$ cat config.mk
export PLATFORM = asap7
export DESIGN_NAME = mtl_stream_receiver
export DESIGN_NICKNAME = d
export VERILOG_FILES = /design/src/rtl/mtl_stream_receiver.sv
export SDC_FILE = /design/constraint.sdc
export NUM_CORES = 1
export LEC_CHECK = 0
export BUFFER_PORTS_ARGS = -buffer_cell BUFx2_ASAP7_75t_R
export CAP_MARGIN = 20
export CORE_MARGIN = 1.2
export CORE_UTILIZATION = 55
export CORNER = BC
export DETAILED_ROUTE_END_ITERATION = 10
export PLACE_DENSITY = 0.75
export REMOVE_ABC_BUFFERS = 1
export SYNTH_ARGS = -nofsm -noshare
export SYNTH_HDL_FRONTEND = slang
export SYNTH_SLANG_ARGS = --single-unit
$ cat constraint.sdc
# times in ps, capacitances in fF
create_clock -name iCLK -period 485 [get_ports iCLK]
set_input_delay 48.5 -clock iCLK [delete_from_list [all_inputs] [get_ports iCLK]]
set_output_delay 48.5 -clock iCLK [all_outputs]
set_load 5 [all_outputs]
$ cat src/rtl/mtl_stream_receiver.sv
// ---------------------------------------------------------------------------
// mtl_stream_receiver
//
// Sink for the MTL LCD stream (HD/VD sync + 24-bit RGB). It rebuilds pixel
// coordinates from the sync pulses and checks that line and frame periods
// match the nominal timing. Active pixels are re-emitted with their (x,y)
// position. A per-frame R+G+B checksum is also produced, so displayed frames
// can be verified without a panel attached.
//
// Ports
//   iCLK, iRST_n        pixel clock (rising edge), async active-low reset
//   iHD                 horizontal sync, low for one clock at line start
//   iVD                 vertical sync, low for the whole of line 0
//   iLCD_R/G/B [7:0]    colour data
//   oPixValid           active pixel present on oX/oY/oR/oG/oB
//   oX [9:0], oY [8:0]  active column / line
//   oR/oG/oB [7:0]      registered colour of the active pixel
//   oLocked             receiver is synchronised to the stream
//   oLineErr            1-clock pulse, HD period wrong or HD missing
//   oFrameErr           1-clock pulse, VD period wrong (locked only)
//   oFrameDone          1-clock pulse, clean frame finished, oFrameSum valid
//   oFrameSum [31:0]    R+G+B sum over the active area of the last clean frame
//
// Timing model: hc is the registered column count. The clock on which iHD is
// sampled low has hc == H_LINE-1, and column 0 is the clock after it. The
// coordinates and colour of an active pixel appear one clock after sampling.
// ---------------------------------------------------------------------------
module mtl_stream_receiver #(
  parameter int H_LINE  = 1056,
  parameter int V_LINE  = 525,
  parameter int H_BLANK = 46,
  parameter int V_BLANK = 23,
  parameter int H_ACT   = 800,
  parameter int V_ACT   = 480
) (
  input  logic        iCLK,
  input  logic        iRST_n,
  input  logic        iHD,
  input  logic        iVD,
  input  logic [7:0]  iLCD_R,
  input  logic [7:0]  iLCD_G,
  input  logic [7:0]  iLCD_B,
  output logic        oPixValid,
  output logic [9:0]  oX,
  output logic [8:0]  oY,
  output logic [7:0]  oR,
  output logic [7:0]  oG,
  output logic [7:0]  oB,
  output logic        oLocked,
  output logic        oLineErr,
  output logic        oFrameErr,
  output logic        oFrameDone,
  output logic [31:0] oFrameSum
);

  typedef enum logic [1:0] {
    ST_SEARCH    = 2'd0,
    ST_LINE_SYNC = 2'd1,
    ST_LOCKED    = 2'd2
  } state_t;

  localparam logic [10:0] HC_LAST = 11'(H_LINE - 1);
  localparam logic [10:0] HC_MAX  = 11'h7FF;
  localparam logic [10:0] X_FIRST = 11'(H_BLANK);
  localparam logic [10:0] X_LAST  = 11'(H_BLANK + H_ACT - 1);
  localparam logic [9:0]  VC_LAST = 10'(V_LINE - 1);
  localparam logic [9:0]  VC_MAX  = 10'h3FF;
  localparam logic [9:0]  Y_FIRST = 10'(V_BLANK);
  localparam logic [9:0]  Y_LAST  = 10'(V_BLANK + V_ACT - 1);

  state_t      state, state_next;
  logic [10:0] hc;
  logic [9:0]  vc;
  logic        prev_vd;
  logic [31:0] acc;

  logic        hd_low;
  logic        vd_fall;
  logic        syncing;
  logic        hd_missing;
  logic        line_start;
  logic        line_err;
  logic        frame_err;
  logic        active;
  logic        last_pix;
  logic [9:0]  pix_sum;
  logic [31:0] acc_sum;

  // Event decode. A missing HD is treated as a virtual HD, so hc and vc stay
  // in phase with the stream while the error is reported.
  assign hd_low     = !iHD;
  assign vd_fall    = !iVD && prev_vd;
  assign syncing    = (state != ST_SEARCH);
  assign hd_missing = syncing && iHD && (hc == HC_LAST);
  assign line_start = hd_low || hd_missing;
  assign line_err   = syncing && ((hd_low && (hc != HC_LAST)) || hd_missing);
  // vc still holds the index of the last line when VD falls, so a full
  // frame shows vc == V_LINE-1 here.
  assign frame_err  = (state == ST_LOCKED) && vd_fall && (vc != VC_LAST);

  assign active   = (state == ST_LOCKED) &&
                    (hc >= X_FIRST) && (hc <= X_LAST) &&
                    (vc >= Y_FIRST) && (vc <= Y_LAST);
  assign last_pix = active && (hc == X_LAST) && (vc == Y_LAST);
  assign pix_sum  = {2'b00, iLCD_R} + {2'b00, iLCD_G} + {2'b00, iLCD_B};
  assign acc_sum  = acc + {22'd0, pix_sum};

  assign oLocked  = (state == ST_LOCKED);

  // Any error leaves LOCKED, and LOCKED is only re-entered on a VD fall. So
  // a frame whose last pixel is seen while locked is clean from its start.
  // NOTE: every output of a combinational block gets a default first, so no
  //       path through the case statement can infer a latch.
  always_comb begin
    state_next = state;
    unique case (state)
      ST_SEARCH:    if (hd_low) state_next = ST_LINE_SYNC;
      ST_LINE_SYNC: if (!line_err && vd_fall) state_next = ST_LOCKED;
      ST_LOCKED:    if (line_err || frame_err) state_next = ST_LINE_SYNC;
      default:      state_next = ST_SEARCH;
    endcase
  end

  // NOTE: sequential state uses non-blocking assignments only. Every register
  //       then samples pre-edge values, whatever the statement order.
  always_ff @(posedge iCLK or negedge iRST_n) begin
    if (!iRST_n) begin
      state   <= ST_SEARCH;
      hc      <= '0;
      vc      <= '0;
      prev_vd <= 1'b1;
      acc     <= '0;
    end else begin
      state   <= state_next;
      prev_vd <= iVD;

      if (line_start)        hc <= '0;
      else if (hc != HC_MAX) hc <= hc + 11'd1;

      if (line_start) begin
        if (vd_fall)           vc <= '0;
        else if (vc != VC_MAX) vc <= vc + 10'd1;
      end

      if (vd_fall)     acc <= '0;
      else if (active) acc <= acc_sum;
    end
  end

  always_ff @(posedge iCLK or negedge iRST_n) begin
    if (!iRST_n) begin
      oPixValid  <= 1'b0;
      oX         <= '0;
      oY         <= '0;
      oR         <= '0;
      oG         <= '0;
      oB         <= '0;
      oLineErr   <= 1'b0;
      oFrameErr  <= 1'b0;
      oFrameDone <= 1'b0;
      oFrameSum  <= '0;
    end else begin
      oPixValid  <= active;
      oX         <= active ? 10'(hc - X_FIRST) : 10'd0;
      oY         <= active ? 9'(vc - Y_FIRST)  : 9'd0;
      oR         <= active ? iLCD_R : 8'd0;
      oG         <= active ? iLCD_G : 8'd0;
      oB         <= active ? iLCD_B : 8'd0;
      oLineErr   <= line_err;
      oFrameErr  <= frame_err;
      oFrameDone <= last_pix;
      if (last_pix) oFrameSum <= acc_sum;
    end
  end

endmodule

---- Word level (Yosys, flattened, before mapping) ----
Index checks and enable logic that the tools add are counted.
storage, ports and cells
  register bits ........................... 135
  output and inout bits ................... 80
  logic and storage cells ................. 80
cells by class
  add/sub/neg operators ................... 7
  $lt $le $gt $ge ......................... 4
  reductions and logical operators ........ 27
  muxes and demuxes ....................... 15
  eq/ne operators ......................... 12
operators by type and width
  operator               count
  $mux 32                2
  $add 32x10->32         1
  $mux 10                3
  $mux 8                 3
  $mux 11                2
  $ne 11x11->1 const B   2
  $ne 10x10->1 const B   2
  $logic_and 1x1->1      14
  $add 11x1->11 const B  1
  $eq 11x10->1 const B   1
  $eq 11x11->1 const B   1
  $ge 11x6->1 const B    1
  $le 11x10->1 const B   1
  $add 10x1->10 const B  1
  $add 9x8->10           1
  $eq 10x9->1 const B    1
  $ge 10x5->1 const B    1
  $le 10x9->1 const B    1
  $sub 10x6->10 const B  1
  $add 8x8->9            1
  $mux 9                 1
  $sub 9x5->9 const B    1
  $reduce_bool 2->1      4
  $mux 2                 3
  10 further kinds       15

---- Longest topological paths before layout ----
Gate-level depths: netlist (run 1).
  depth after elaboration ................. 9
  mapped depth ............................ 11
  gate-level depth less buffers ........... 10

---- Least setup slack after synthesis (run 1) ----
Ideal clock, no wire load.
  path kind ............................... in2reg
  start ................................... in iLCD_G[7]
  end ..................................... reg oFrameSum[20]
  setup slack ............................. 102.3 ps
  arrival ................................. 368.0 ps
  stages .................................. 11
  cell sequence ........................... INVx1 -> FAx1 -> INVx1 -> FAx1 -> XOR2x2 -> OR4x1 -> AOI211x1 -> OA31x2 -> BUFx2 -> AO31x2 -> AO31x2
on the way
  longest elaborated chain between the ends .. 3
RTL lines
  item                    RTL line  RTL
  start: declaration      41        input logic [7:0] iLCD_G,
  $add 8x8->9             105       assign pix_sum = {2'b00, iLCD_R} + {2'b00, iLCD_G} + {2'b00, iLCD_B};
  $add 9x8->10            105
  $add 32x10->32          106       assign acc_sum = acc + {22'd0, pix_sum};
  end signal: assignment  172       if (last_pix) oFrameSum <= acc_sum;
  end: declaration        53        output logic [31:0] oFrameSum
No other way between the ends.
A chain may end at the register's enable or synchronous reset.

---- Worst setup path in the final report (run 1) ----
  start ................................... in iLCD_B[6]
  end ..................................... reg oFrameSum[29]
on the way
  longest elaborated chain between the ends .. 2
RTL lines
  item                RTL line  RTL
  start: declaration  42        input logic [7:0] iLCD_B,
  $add 9x8->10        105
  $add 32x10->32      106
No other way between the ends.

==> results by group, run 1 <==
Floorplanning
  – # rows: 55
  – Chip width: 17.6 um
  – Starting Density: 0.567
  – Die Span Y: 17.6 um
  – I/O Pins: 108
  – Core box area: 225 sq um
  – Die ar.: 311 sq um

Timing
  – Rel. slew slack: 0.437
  – Fmax: 2570 MHz
  – Final hold violations: 0
  – Crit share post-route: 0.803
  – Post-layout min period: 389 ps
  – Final setup violation count: 0
  – RSZ-0062 raised after global routing: no
  – Slew Limit Fails: 0
  – Final worst slack: 95.6 ps
  – Worst-margin pin slew: 180 ps
  – Setup TNS: 0 ps
  – Setup Skew: 5.04 ps

Global routing
  – Vias in the first global route: 8259
  – First-pass GRT wire length: 4030 um
  – Gr usage total: 0.0992
  – GR Overflow Total: 0
  – Largest net degree at the start of global routing: 50

Finish
  – Fin util: 0.654
  – P&R area growth vs syn: 15.4%
  – Non-filler cells, final: 1226
  – Final nets: 1147
  – # diodes: 0
  – Ratio of cells with drive above 1 in the final layout: 0.351

Critical path
  – Max FO, Critical Path: 14
  – Startpoint type of the worst setup path: input port
  – Setup crit start: iLCD_B[6]
  – Worst reg2reg setup slack: 107 ps
  – Arrival time at the worst endpoint: 435 ps
  – Reg2reg start: acc[6]
  – Crit path kind: in2reg
  – Endpoint type of the worst setup path: flop
  – Worst EP required: 531 ps

Clocking
  – Num CTS Buffers: 17
  – Root buf cell: BUFx4
  – Clock Tree Buf Depth: 2
  – Setup bufs post-CTS: 0
  – Num Clock Sinks: 135
  – Clock Latency Late Sink: 64 ps
  – TritonCTS clock tree: done
  – H-tree depth: 4
  – CTS clock-pin slew for the worst setup and hold paths: 13 ps

Logic synthesis
  – Ys flop type: DFFASRHQNx1
  – Share of the synthesized area in the top cell type: 0.401
  – Syn. warnings: 1
  – Seq cells post-synth: 135
  – Synth cell types: 44
  – Synth Area per Inst: 0.145 sq um
  – Sequential share of the synthesized area: 0.401
  – Top cells by area, synth: DFFASRHQNx1 40%, AO31x2 8.2%, INVx1 5.2%
  – Post-synthesis async set-or-reset flop share: 1.00
  – Synth Instances: 879
  – Largest area contributor in the netlist: DFFASRHQNx1
  – Mapped Area: 128 sq um

Routing
  – Via count: 8699
  – DRT Wirelength: 2480 um
  – Post-DRT Antenna Nets: 0
  – DR pass1 iterations: 4
  – # DRC: 0
  – Initial detailed-routing violation count: 248
  – DR WL/cell: 2.02 um
  – Vias/cell: 7.10

Run status
  – Status: completed

Placed design
  – Gpl congestion: 0.592
  – Post-Place Setup Slack: 44.2 ps
  – IO buf count: 107
  – Post-Place Cells: 1176
  – Post-DP HPWL: 1780 um

Pwr
  – Peak VDD IR: 3.64 mV
  – Leak: 73.9 nW
  – Design Power: 935 uW
  – Power density over the cells: 6340 mW/mm^2

Flow run
  – Max-cap violations: 0

Min path
  – Worst Hold Class: in2async
-- logic make-up (layout without fill, tap and decap cells) --
kind of cell               Yosys count  count (layout)  share of synthesized area
DFF                                135             135                      0.401
and+or+nand+nor                    284             284                      0.211
xor gates and xnor gates            34              34                     0.0427
buffers and inverters              215             318                     0.0914
AOI/OAI and AO/OA                  191             191                      0.225
other                                1             135                   0.000343
adders and majority gates           19              19                     0.0287
-- flip-flops by register name, summed over array words and instances (netlist names), 9 cells and up --
| register | cells |
|---|---|
| oX | 10 |
| acc | 32 |
| oY | 9 |
| vc | 10 |
| hc | 11 |
| oFrameSum | 32 |
-- area by class of cell --
class | instances | area, sq um
Fill cell | 1199 | 78.0
Multi-Input combinational cell | 528 | 64.8
Sequential cell | 135 | 51.2
Timing Repair Buffer | 133 | 10.1
Inverter | 153 | 6.71
Tie cell | 135 | 5.90
Clock buffer | 21 | 4.08
Tap cell | 110 | 3.21
Clock inverter | 11 | 1.46
-- synth_stat cells, types with 2 or more instances --
master and count:
NAND2x1 23, AND4x1 12, OA211x2 10, AOI211x1 2, NOR2x1 42, AO31x2 45, AO21x1 23, OAI21x1 9
AOI21x1 17, AND3x1 26, OR4x1 36, AO22x1 4, OR2x2 20, AO211x2 4, AOI221x1 2, OR3x1 36
XNOR2x2 24, FAx1 16, OR5x1 12, NAND3x1 2, AND5x1 10, INVx1 152, OA31x2 10, NOR3x1 7
BUFx2 52, XOR2x2 10, AO221x1 7, AO32x1 4, DFFASRHQNx1 135, OAI22x1 3, MAJx2 3, BUFx3 6
AOI22x1 9, BUFx4f 2, AND2x2 56, OA21x2 40
-- what timing repair did --
action	4_1_cts	5_1_grt
hold endpoints to repair	41	3
hold buffers	15	3
resized for setup	0	0
-- per-stage QoR --
step,hold WS [ps],area (sq um)
after global placement,38.8,140
after floorplan,22.7,129
final,2.36,147
after global routing,0.0248,147
after detailed placement,38.6,141
after CTS,0.500,147
-- worst paths after layout --
path	end	depth (start not counted)
max in group asynchronous	oFrameSum[11]	4
hold reg to reg	acc[3]	1
hold / removal	oPixValid	2
setup / recovery	oFrameSum[29]	12
min in group iCLK	oR[1]	2
setup reg to reg	oFrameSum[29]	9
-- critical path: stages --
cell and delay (ps):
BUFx2 11, BUFx2 15, FAx1 38, INVx1 12
FAx1 93, XOR2x2 45, AND2x2 14, AO32x1 28
AO221x1 60, BUFx3 32, AO31x2 19, AO31x2 15
-- metal layers --
metal | track usage | wire [um]
M4 | 0.0284 | 227
M5 | 0.0213 | 69
M7 | 0 | 0
M6 | 0 | 0
M3 | 0.210 | 1290
M2 | 0.223 | 890
-- power by group --
part           switching (mW)  internal (mW)  leakage (nW)  total [mW]
clock                   0.190          0.250          4.67       0.440
combinational           0.109         0.0990          55.5       0.208
sequential             0.0268          0.260          13.8       0.287
-- layout by cell type (no fill, tap or decap), types with 16 or more instances in the layout --
cell type	n
AO31x2	45
XNOR2x2	24
DFFASRHQNx1	135
AND2x2	56
OR4x1	36
FAx1	16
OR2x2	20
BUFx10	16
TIEHIx1	135
AOI21x1	17
AO21x1	23
OR3x1	36
INVx1	152
OA21x2	40
NOR2x1	42
AND3x1	26
BUFx2	125
NAND2x1	23
Power figures use the tool's default switching activity.
==> run 2: changes to the inputs <==
Settings changed: ABC_AREA set to 1.
Clock period 485 ps to 400 ps, I/O delays scaled along.
==> results by group, run 2 <==
Logic synthesis
  – Seq cells post-synth: 135 (unchanged)
  – Mapped Area: 118 sq um (was 128 sq um)
  – Ys flop type: DFFASRHQNx1 (unchanged)
  – Synth cell types: 36 (was 44)
  – Top cells by area, synth: DFFASRHQNx1 43%, NAND2x1 7.4%, INVx1 7.0% (was DFFASRHQNx1 40%, AO31x2 8.2%, INVx1 5.2%)
  – Top cells by count, synth: 190 x INVx1, 135 x DFFASRHQNx1, 100 x NAND2x1 (was 152 x INVx1, 135 x DFFASRHQNx1, 56 x AND2x2)
  – Largest area contributor in the netlist: DFFASRHQNx1 (unchanged)
  – Sequential share of the synthesized area: 0.434 (was 0.401)
  – Post-synthesis async set-or-reset flop share: 1.00 (unchanged)
  – Share of the synthesized area in the top cell type: 0.434 (was 0.401)
  – Synth Instances: 863 (was 879)
  – Synth Area per Inst: 0.137 sq um (was 0.145 sq um)
  – Count leader, synth: INVx1 (unchanged)
  – Syn. warnings: 1 (unchanged)

Pwr
  – Flop pwr share: 0.319 (was 0.307)
  – Sw Pwr: 394 uW (was 326 uW)
  – Leak: 75.2 nW (was 73.9 nW)
  – P_int: 710 uW (was 609 uW)
  – Peak VDD IR: 3.09 mV (was 3.64 mV)
  – Clock share of power: 0.442 (was 0.471)
  – Combinational share of power: 0.239 (was 0.223)
  – Power density over the cells: 7820 mW/mm^2 (was 6340 mW/mm^2)
  – Sw Share: 0.357 (was 0.349)
  – Design Power: 1.10 mW (was 935 uW)

Floorplanning
  – I/O Pins: 108 (unchanged)
  – Die Span Y: 17.0 um (was 17.6 um)
  – # rows: 53 (was 55)
  – Chip width: 17.0 um (was 17.6 um)
  – Die ar.: 291 sq um (was 311 sq um)
  – Starting Density: 0.566 (was 0.567)
  – Core box area: 209 sq um (was 225 sq um)

Clocking
  – Num CTS Buffers: 17 (unchanged)
  – Clock Tree Buf Depth: 2 (unchanged)
  – H-tree depth: 4 (unchanged)
  – Num Clock Sinks: 135 (unchanged)
  – CTS clock-pin slew for the worst setup and hold paths: 12 ps (was 13 ps)
  – Hold Buf Count CTS: 30 (was 15)
  – TritonCTS clock tree: done (unchanged)
  – Clock Latency Late Sink: 63 ps (was 64 ps)
  – Setup bufs post-CTS: 0 (unchanged)
  – Gates resized, CTS repair: 0 (unchanged)
  – Root buf cell: BUFx4 (unchanged)

Flow run
  – Max-cap violations: 0 (unchanged)

Finish
  – Most frequent cells in the layout: 190 x INVx1, 140 x BUFx2, 135 x DFFASRHQNx1, 135 x TIEHIx1, 100 x NAND2x1 (was 152 x INVx1, 135 x DFFASRHQNx1, 135 x TIEHIx1)
  – Leading cell type in the layout, fill and taps excluded: INVx1 (unchanged)
  – Ratio of cells with drive above 1 in the final layout: 0.259 (was 0.351)
  – Non-filler cells, final: 1263 (was 1226)
  – P&R area growth vs syn: 19.8% (was 15.4%)
  – Final nets: 1189 (was 1147)
  – # diodes: 0 (unchanged)
  – Largest registers: acc (32), oFrameSum (32), hc (11) (unchanged)

Global routing
  – Largest net degree at the start of global routing: 53 (was 50)
  – Gr usage total: 0.0932 (was 0.0992)
  – First-pass GRT wire length: 3490 um (was 4030 um)
  – Vias in the first global route: 7261 (was 8259)
  – GR Overflow Total: 0 (unchanged)

Routing
  – DRT Wirelength: 2140 um (was 2480 um)
  – # DRC: 0 (unchanged)
  – DR WL/cell: 1.69 um (was 2.02 um)
  – DR pass1 iterations: 3 (was 4)
  – Initial detailed-routing violation count: 127 (was 248)
  – Vias/cell: 6.15 (was 7.10)
  – Post-DRT Antenna Nets: 0 (unchanged)
  – Via count: 7773 (was 8699)

Timing
  – Final hold violations: 0 (unchanged)
  – Post-layout min period: 333 ps
  – Final setup violation count: 0 (unchanged)
  – Crit share post-route: 0.832
  – Setup TNS: 0 ps (unchanged)
  – Slew Limit Fails: 0 (unchanged)
  – RSZ-0062 raised after global routing: no (unchanged)
  – Worst-margin pin slew: 94.6 ps (was 180 ps)
  – Hold WS: 3.08 ps (was 2.36 ps)
  – Rel. slew slack: 0.705 (was 0.437)
  – Fmax: 3010 MHz
  – Setup Skew: 4.51 ps (was 5.04 ps)

Placed design
  – Gpl congestion: 0.546 (was 0.592)
  – IO buf count: 107 (unchanged)
  – Post-Place Cells: 1201 (was 1176)
  – Post-DP HPWL: 1620 um (was 1780 um)

Critical path
  – Max FO, Critical Path: 5 (was 14)
  – Startpoint type of the worst setup path: flop (was input port)
  – Slowest stage cell, crit path: FAx1 (unchanged)
  – CP top delay family: simple AND/OR/NAND/NOR gates (was adder cells)
  – CP peak stage delay: 73 ps (was 93 ps)
  – Arrival time at the worst endpoint: 380 ps (was 435 ps)
  – Endpoint type of the worst setup path: flop (unchanged)
  – CP Cell Sequence: INVx1 > FAx1 > FAx1 > NAND2x1 > NOR2x1 > OAI21x1 > NOR2x1 > NOR2x1 > AND2x2 > OAI21x1 > NAND2x1 (was BUFx2 > BUFx2 > FAx1 > INVx1 > FAx1 > XOR2x2 > AND2x2 > AO32x1 > AO221x1 > BUFx3 > AO31x2 > AO31x2)
  – Crit path kind: reg2reg (was in2reg)
  – Worst EP required: 447 ps (was 531 ps)
  – Most used cell, CP: NOR2x1
  – CP Buf/Inv Count: 1 (was 4)

Min path
  – Worst Hold Class: in2reg (was in2async)

Run status
  – Status: completed (unchanged)
-- run 2: cell count changes after synthesis, moves of 29 or more --
cell / before / now
AO31x2: 45 / 0
AOI21x1: 17 / 56
BUFx2: 52 / 9
INVx1: 152 / 190
NAND2x1: 23 / 100
NOR2x1: 42 / 82
OAI21x1: 9 / 60
OR3x1: 36 / 1
OR4x1: 36 / 7
XOR2x2: 10 / 44
-- run 2: layout make-up --
| class | count | area, sq um |
|---|---|---|
| inverter | 194 | 8.57 |
| fill | 1134 | 67.3 |
| timing repair buffer | 149 | 11.5 |
| clock inverter | 10 | 0.875 |
| tie | 135 | 5.90 |
| clock buffer | 21 | 3.76 |
| multi-input combinational | 513 | 56.4 |
| tap | 106 | 3.09 |
| sequential | 135 | 51.2 |
-- run 2: metrics by stage --
stage	util	setup WS (ps)	instance area [sq um]
after detailed placement	0.644	30.4	134
final	0.677	67.4	141
after floorplan	-	52.7	122
after CTS	0.677	69.5	141
after global routing	0.677	55.6	141
after global placement	0.642	36.5	134
-- run 2: per-layer routing --
metal	wire length, um	vias to the layer above	global-route usage
M1	-	3035	-
M2	815	4271	0.217
M3	1050	400	0.187
M4	213	67	0.0269
M5	61	0	0.0262
M6	0	0	0
M7	0	-	0
-- run 2: final timing paths --
check,start,endpoint,slack (ps),cells after the start
worst min-delay path,iLCD_B[4],oB[4],3,3
worst max-delay path,acc[2],oFrameSum[15],67,11
worst min register to register,oFrameSum[4],oFrameSum[4],38,1
worst max register to register,acc[2],oFrameSum[15],67,11
min in group asynchronous,iRST_n,oX[0],14,4
max in group asynchronous,iRST_n,prev_vd,326,4
-- run 2: worst min-delay path, delay by kind of cell --
family	cells	cell delay, ps
buf+inv	2	24
simple gates	1	14
-- run 2: cell families after synthesis --
| group | synth area share |
|---|---|
| simple gates | 0.224 |
| flops | 0.434 |
| other cells | 0.000371 |
| compound gates | 0.156 |
| buf+inv | 0.0876 |
| fa+ha+maj | 0.0310 |
| xor+xnor | 0.0666 |
-- run 2: power by group through the flow --
stage          registers, mW  logic (mW)  clock network (mW)
2_1_floorplan          0.358       0.214                   0
3_3_place_gp           0.360       0.253                   0
3_5_place_dp           0.360       0.257                   0
4_1_cts                0.352       0.265               0.492
5_1_grt                0.353       0.279               0.509
6_report               0.352       0.264               0.488
==> run 3: changes to the inputs <==
Settings changed: ABC_AREA 1 to 0.
Clock period 400 ps to 330 ps, I/O delays scaled along.
==> results by group, run 3 (same netlist as run 1, synthesis figures left out) <==
Run status
  – Status: completed (unchanged)

Timing
  – Worst-margin pin slew: 140 ps (was 94.6 ps)
  – Setup Skew: 4.21 ps (was 4.51 ps)
  – Rel. slew slack: 0.562 (was 0.705)
  – Post-layout min period: 317 ps (was 333 ps)
  – Crit share post-route: 0.961 (was 0.832)
  – Final setup violation count: 0 (unchanged)
  – Slew Limit Fails: 0 (unchanged)
  – Fmax: 3150 MHz (was 3010 MHz)
  – RSZ-0062 raised after global routing: no (unchanged)
  – Final hold violations: 0 (unchanged)

Critical path
  – Worst reg2reg setup slack: 13 ps (was 67 ps)
  – FF-to-FF path depth: 10 (was 11)
  – Crit path kind: reg2reg (unchanged)
  – CP peak stage delay: 45 ps (was 73 ps)
  – Reg2reg start: acc[2] (unchanged)
  – Worst EP required: 376 ps (was 447 ps)
  – Max FO, Critical Path: 9 (was 5)
  – Endpoint type of the worst setup path: flop (unchanged)
  – Startpoint type of the worst setup path: flop (unchanged)
  – Slowest stage cell, crit path: DFFASRHQNx1 (was FAx1)
  – Arrival time at the worst endpoint: 363 ps (was 380 ps)
  – CP Cell Sequence: INVx1 > FAx1 > BUFx3 > FAx1 > OA31x2 > AO32x1 > AO221x1 > BUFx3 > AND3x1 > AO221x1 (was INVx1 > FAx1 > FAx1 > NAND2x1 > NOR2x1 > OAI21x1 > NOR2x1 > NOR2x1 > AND2x2 > OAI21x1 > NAND2x1)
  – R2r endpoint: acc[31] (was oFrameSum[15])

Floorplanning
  – # rows: 55 (was 53)
  – Die ar.: 311 sq um (was 291 sq um)
  – Starting Density: 0.567 (was 0.566)
  – Core box area: 225 sq um (was 209 sq um)
  – Die Span Y: 17.6 um (was 17.0 um)
  – Chip width: 17.6 um (was 17.0 um)
  – I/O Pins: 108 (unchanged)

Finish
  – Ratio of cells with drive above 1 in the final layout: 0.397 (was 0.259)
  – Largest registers: acc (32), oFrameSum (32), hc (11) (unchanged)
  – P&R area growth vs syn: 21.2% (was 19.8%)
  – Fin util: 0.687 (was 0.677)
  – Final nets: 1231 (was 1189)
  – # diodes: 0 (unchanged)
  – Most frequent cells in the layout: 161 x BUFx2, 152 x INVx1, 135 x DFFASRHQNx1, 135 x TIEHIx1, 56 x AND2x2 (was 190 x INVx1, 140 x BUFx2, 135 x DFFASRHQNx1, 135 x TIEHIx1, 100 x NAND2x1)
  – Final Cell Area: 155 sq um (was 141 sq um)
  – Leading cell type in the layout, fill and taps excluded: BUFx2 (was INVx1)

Clocking
  – Num CTS Buffers: 17 (unchanged)
  – CTS clock-pin slew for the worst setup and hold paths: 13 ps (was 12 ps)
  – Clock Tree Buf Depth: 2 (unchanged)
  – Gates resized, CTS repair: 0 (unchanged)
  – TritonCTS clock tree: done (unchanged)
  – Root buf cell: BUFx4 (unchanged)
  – Clock Latency Late Sink: 63 ps (about the same)
  – H-tree depth: 4 (unchanged)
  – Num Clock Sinks: 135 (unchanged)

Routing
  – Vias/cell: 7.00 (was 6.15)
  – Via count: 9167 (was 7773)
  – DR pass1 iterations: 4 (was 3)
  – Post-DRT Antenna Nets: 0 (unchanged)
  – Initial detailed-routing violation count: 243 (was 127)
  – DR WL/cell: 1.97 um (was 1.69 um)
  – DRT Wirelength: 2590 um (was 2140 um)
  – # DRC: 0 (unchanged)

Placed design
  – DP Area: 145 sq um (was 134 sq um)
  – Post-DP HPWL: 1840 um (was 1620 um)
  – Gpl congestion: 0.585 (was 0.546)
  – IO buf count: 107 (unchanged)

Global routing
  – GR Overflow Total: 0 (unchanged)
  – Gr usage total: 0.103 (was 0.0932)
  – First-pass GRT wire length: 4160 um (was 3490 um)
  – Vias in the first global route: 8550 (was 7261)
  – Largest net degree at the start of global routing: 44 (was 53)

Pwr
  – Power density over the cells: 9460 mW/mm^2 (was 7820 mW/mm^2)
  – Leak: 81.1 nW (was 75.2 nW)
  – Peak VDD IR: 3.99 mV (was 3.09 mV)

Min path
  – Worst Hold Class: in2async (was in2reg)

Flow run
  – Max-cap violations: 0 (unchanged)
[run 3: cell type report]
class,count,area (sq um)
clock inverter,10,1.37
clock buffer,22,4.48
inverter,153,6.71
sequential,135,51.2
fill,1172,70.6
multi-input combinational,528,64.8
tap,110,3.21
timing repair buffer,217,17.2
tie,135,5.90
[run 3: worst max-delay path by stage]
stage / start / endpoint / slack, ps / cells after the start
after detailed placement: iLCD_G[7] / acc[30] / -41 / 12
after global routing: acc[2] / acc[31] / 2 / 10
after CTS: acc[7] / acc[30] / 3 / 8
final: acc[2] / acc[31] / 13 / 10
after global placement: iLCD_G[7] / acc[30] / -33 / 12
after floorplan: hc[1] / oFrameSum[18] / -64 / 7
[run 3: repair_timing]
action | 4_1_cts | 5_1_grt
pin swaps | 1 | 2
endpoints found under the hold margin | 72 | 0
gates cloned | 0 | 0
setup buffers | 1 | 3
endpoints found under the setup margin | 11 | 11
hold buffers | 55 | 0
[run 3: metrics by stage]
step                setup WS, ps  hold WS, ps  TNS [ps]  cells  total power [mW]
detailed placement         -41.4         37.6     -1425   1219             0.771
CTS                         3.50         6.18         0   1307              1.46
floorplan                  -63.5         7.21     -2568    951             0.678
global placement           -32.6         37.5     -1149   1219             0.769
finish                      12.9         6.58         0   1310              1.46
global route                1.62         5.81         0   1310              1.51
[run 3: layer usage]
| layer | wire (um) | up-vias | share of wire | GRT usage |
|---|---|---|---|---|
| M4 | 261 | 110 | 0.10 | 0.0236 |
| M7 | 0 | - | 0 | 0 |
| M2 | 901 | 5063 | 0.35 | 0.230 |
| M6 | 0 | 0 | 0 | 0 |
| M3 | 1340 | 568 | 0.52 | 0.218 |
| M1 | - | 3426 | - | - |
| M5 | 86 | 0 | 0.033 | 0.0279 |
[run 3: power by group]
part           switching, mW  internal [mW]  total [mW]
Combinational          0.187          0.190       0.378
Clock                  0.277          0.401       0.678
Sequential            0.0262          0.382       0.408
Total                  0.491          0.974        1.46
[run 3: worst max-delay path: cells and delay by family, from the launching register on]
kind	cells	cell delay, ps
flops	1	45
compound gates	4	104
buf+inv	3	57
simple gates	1	21
fa+ha+maj	2	72
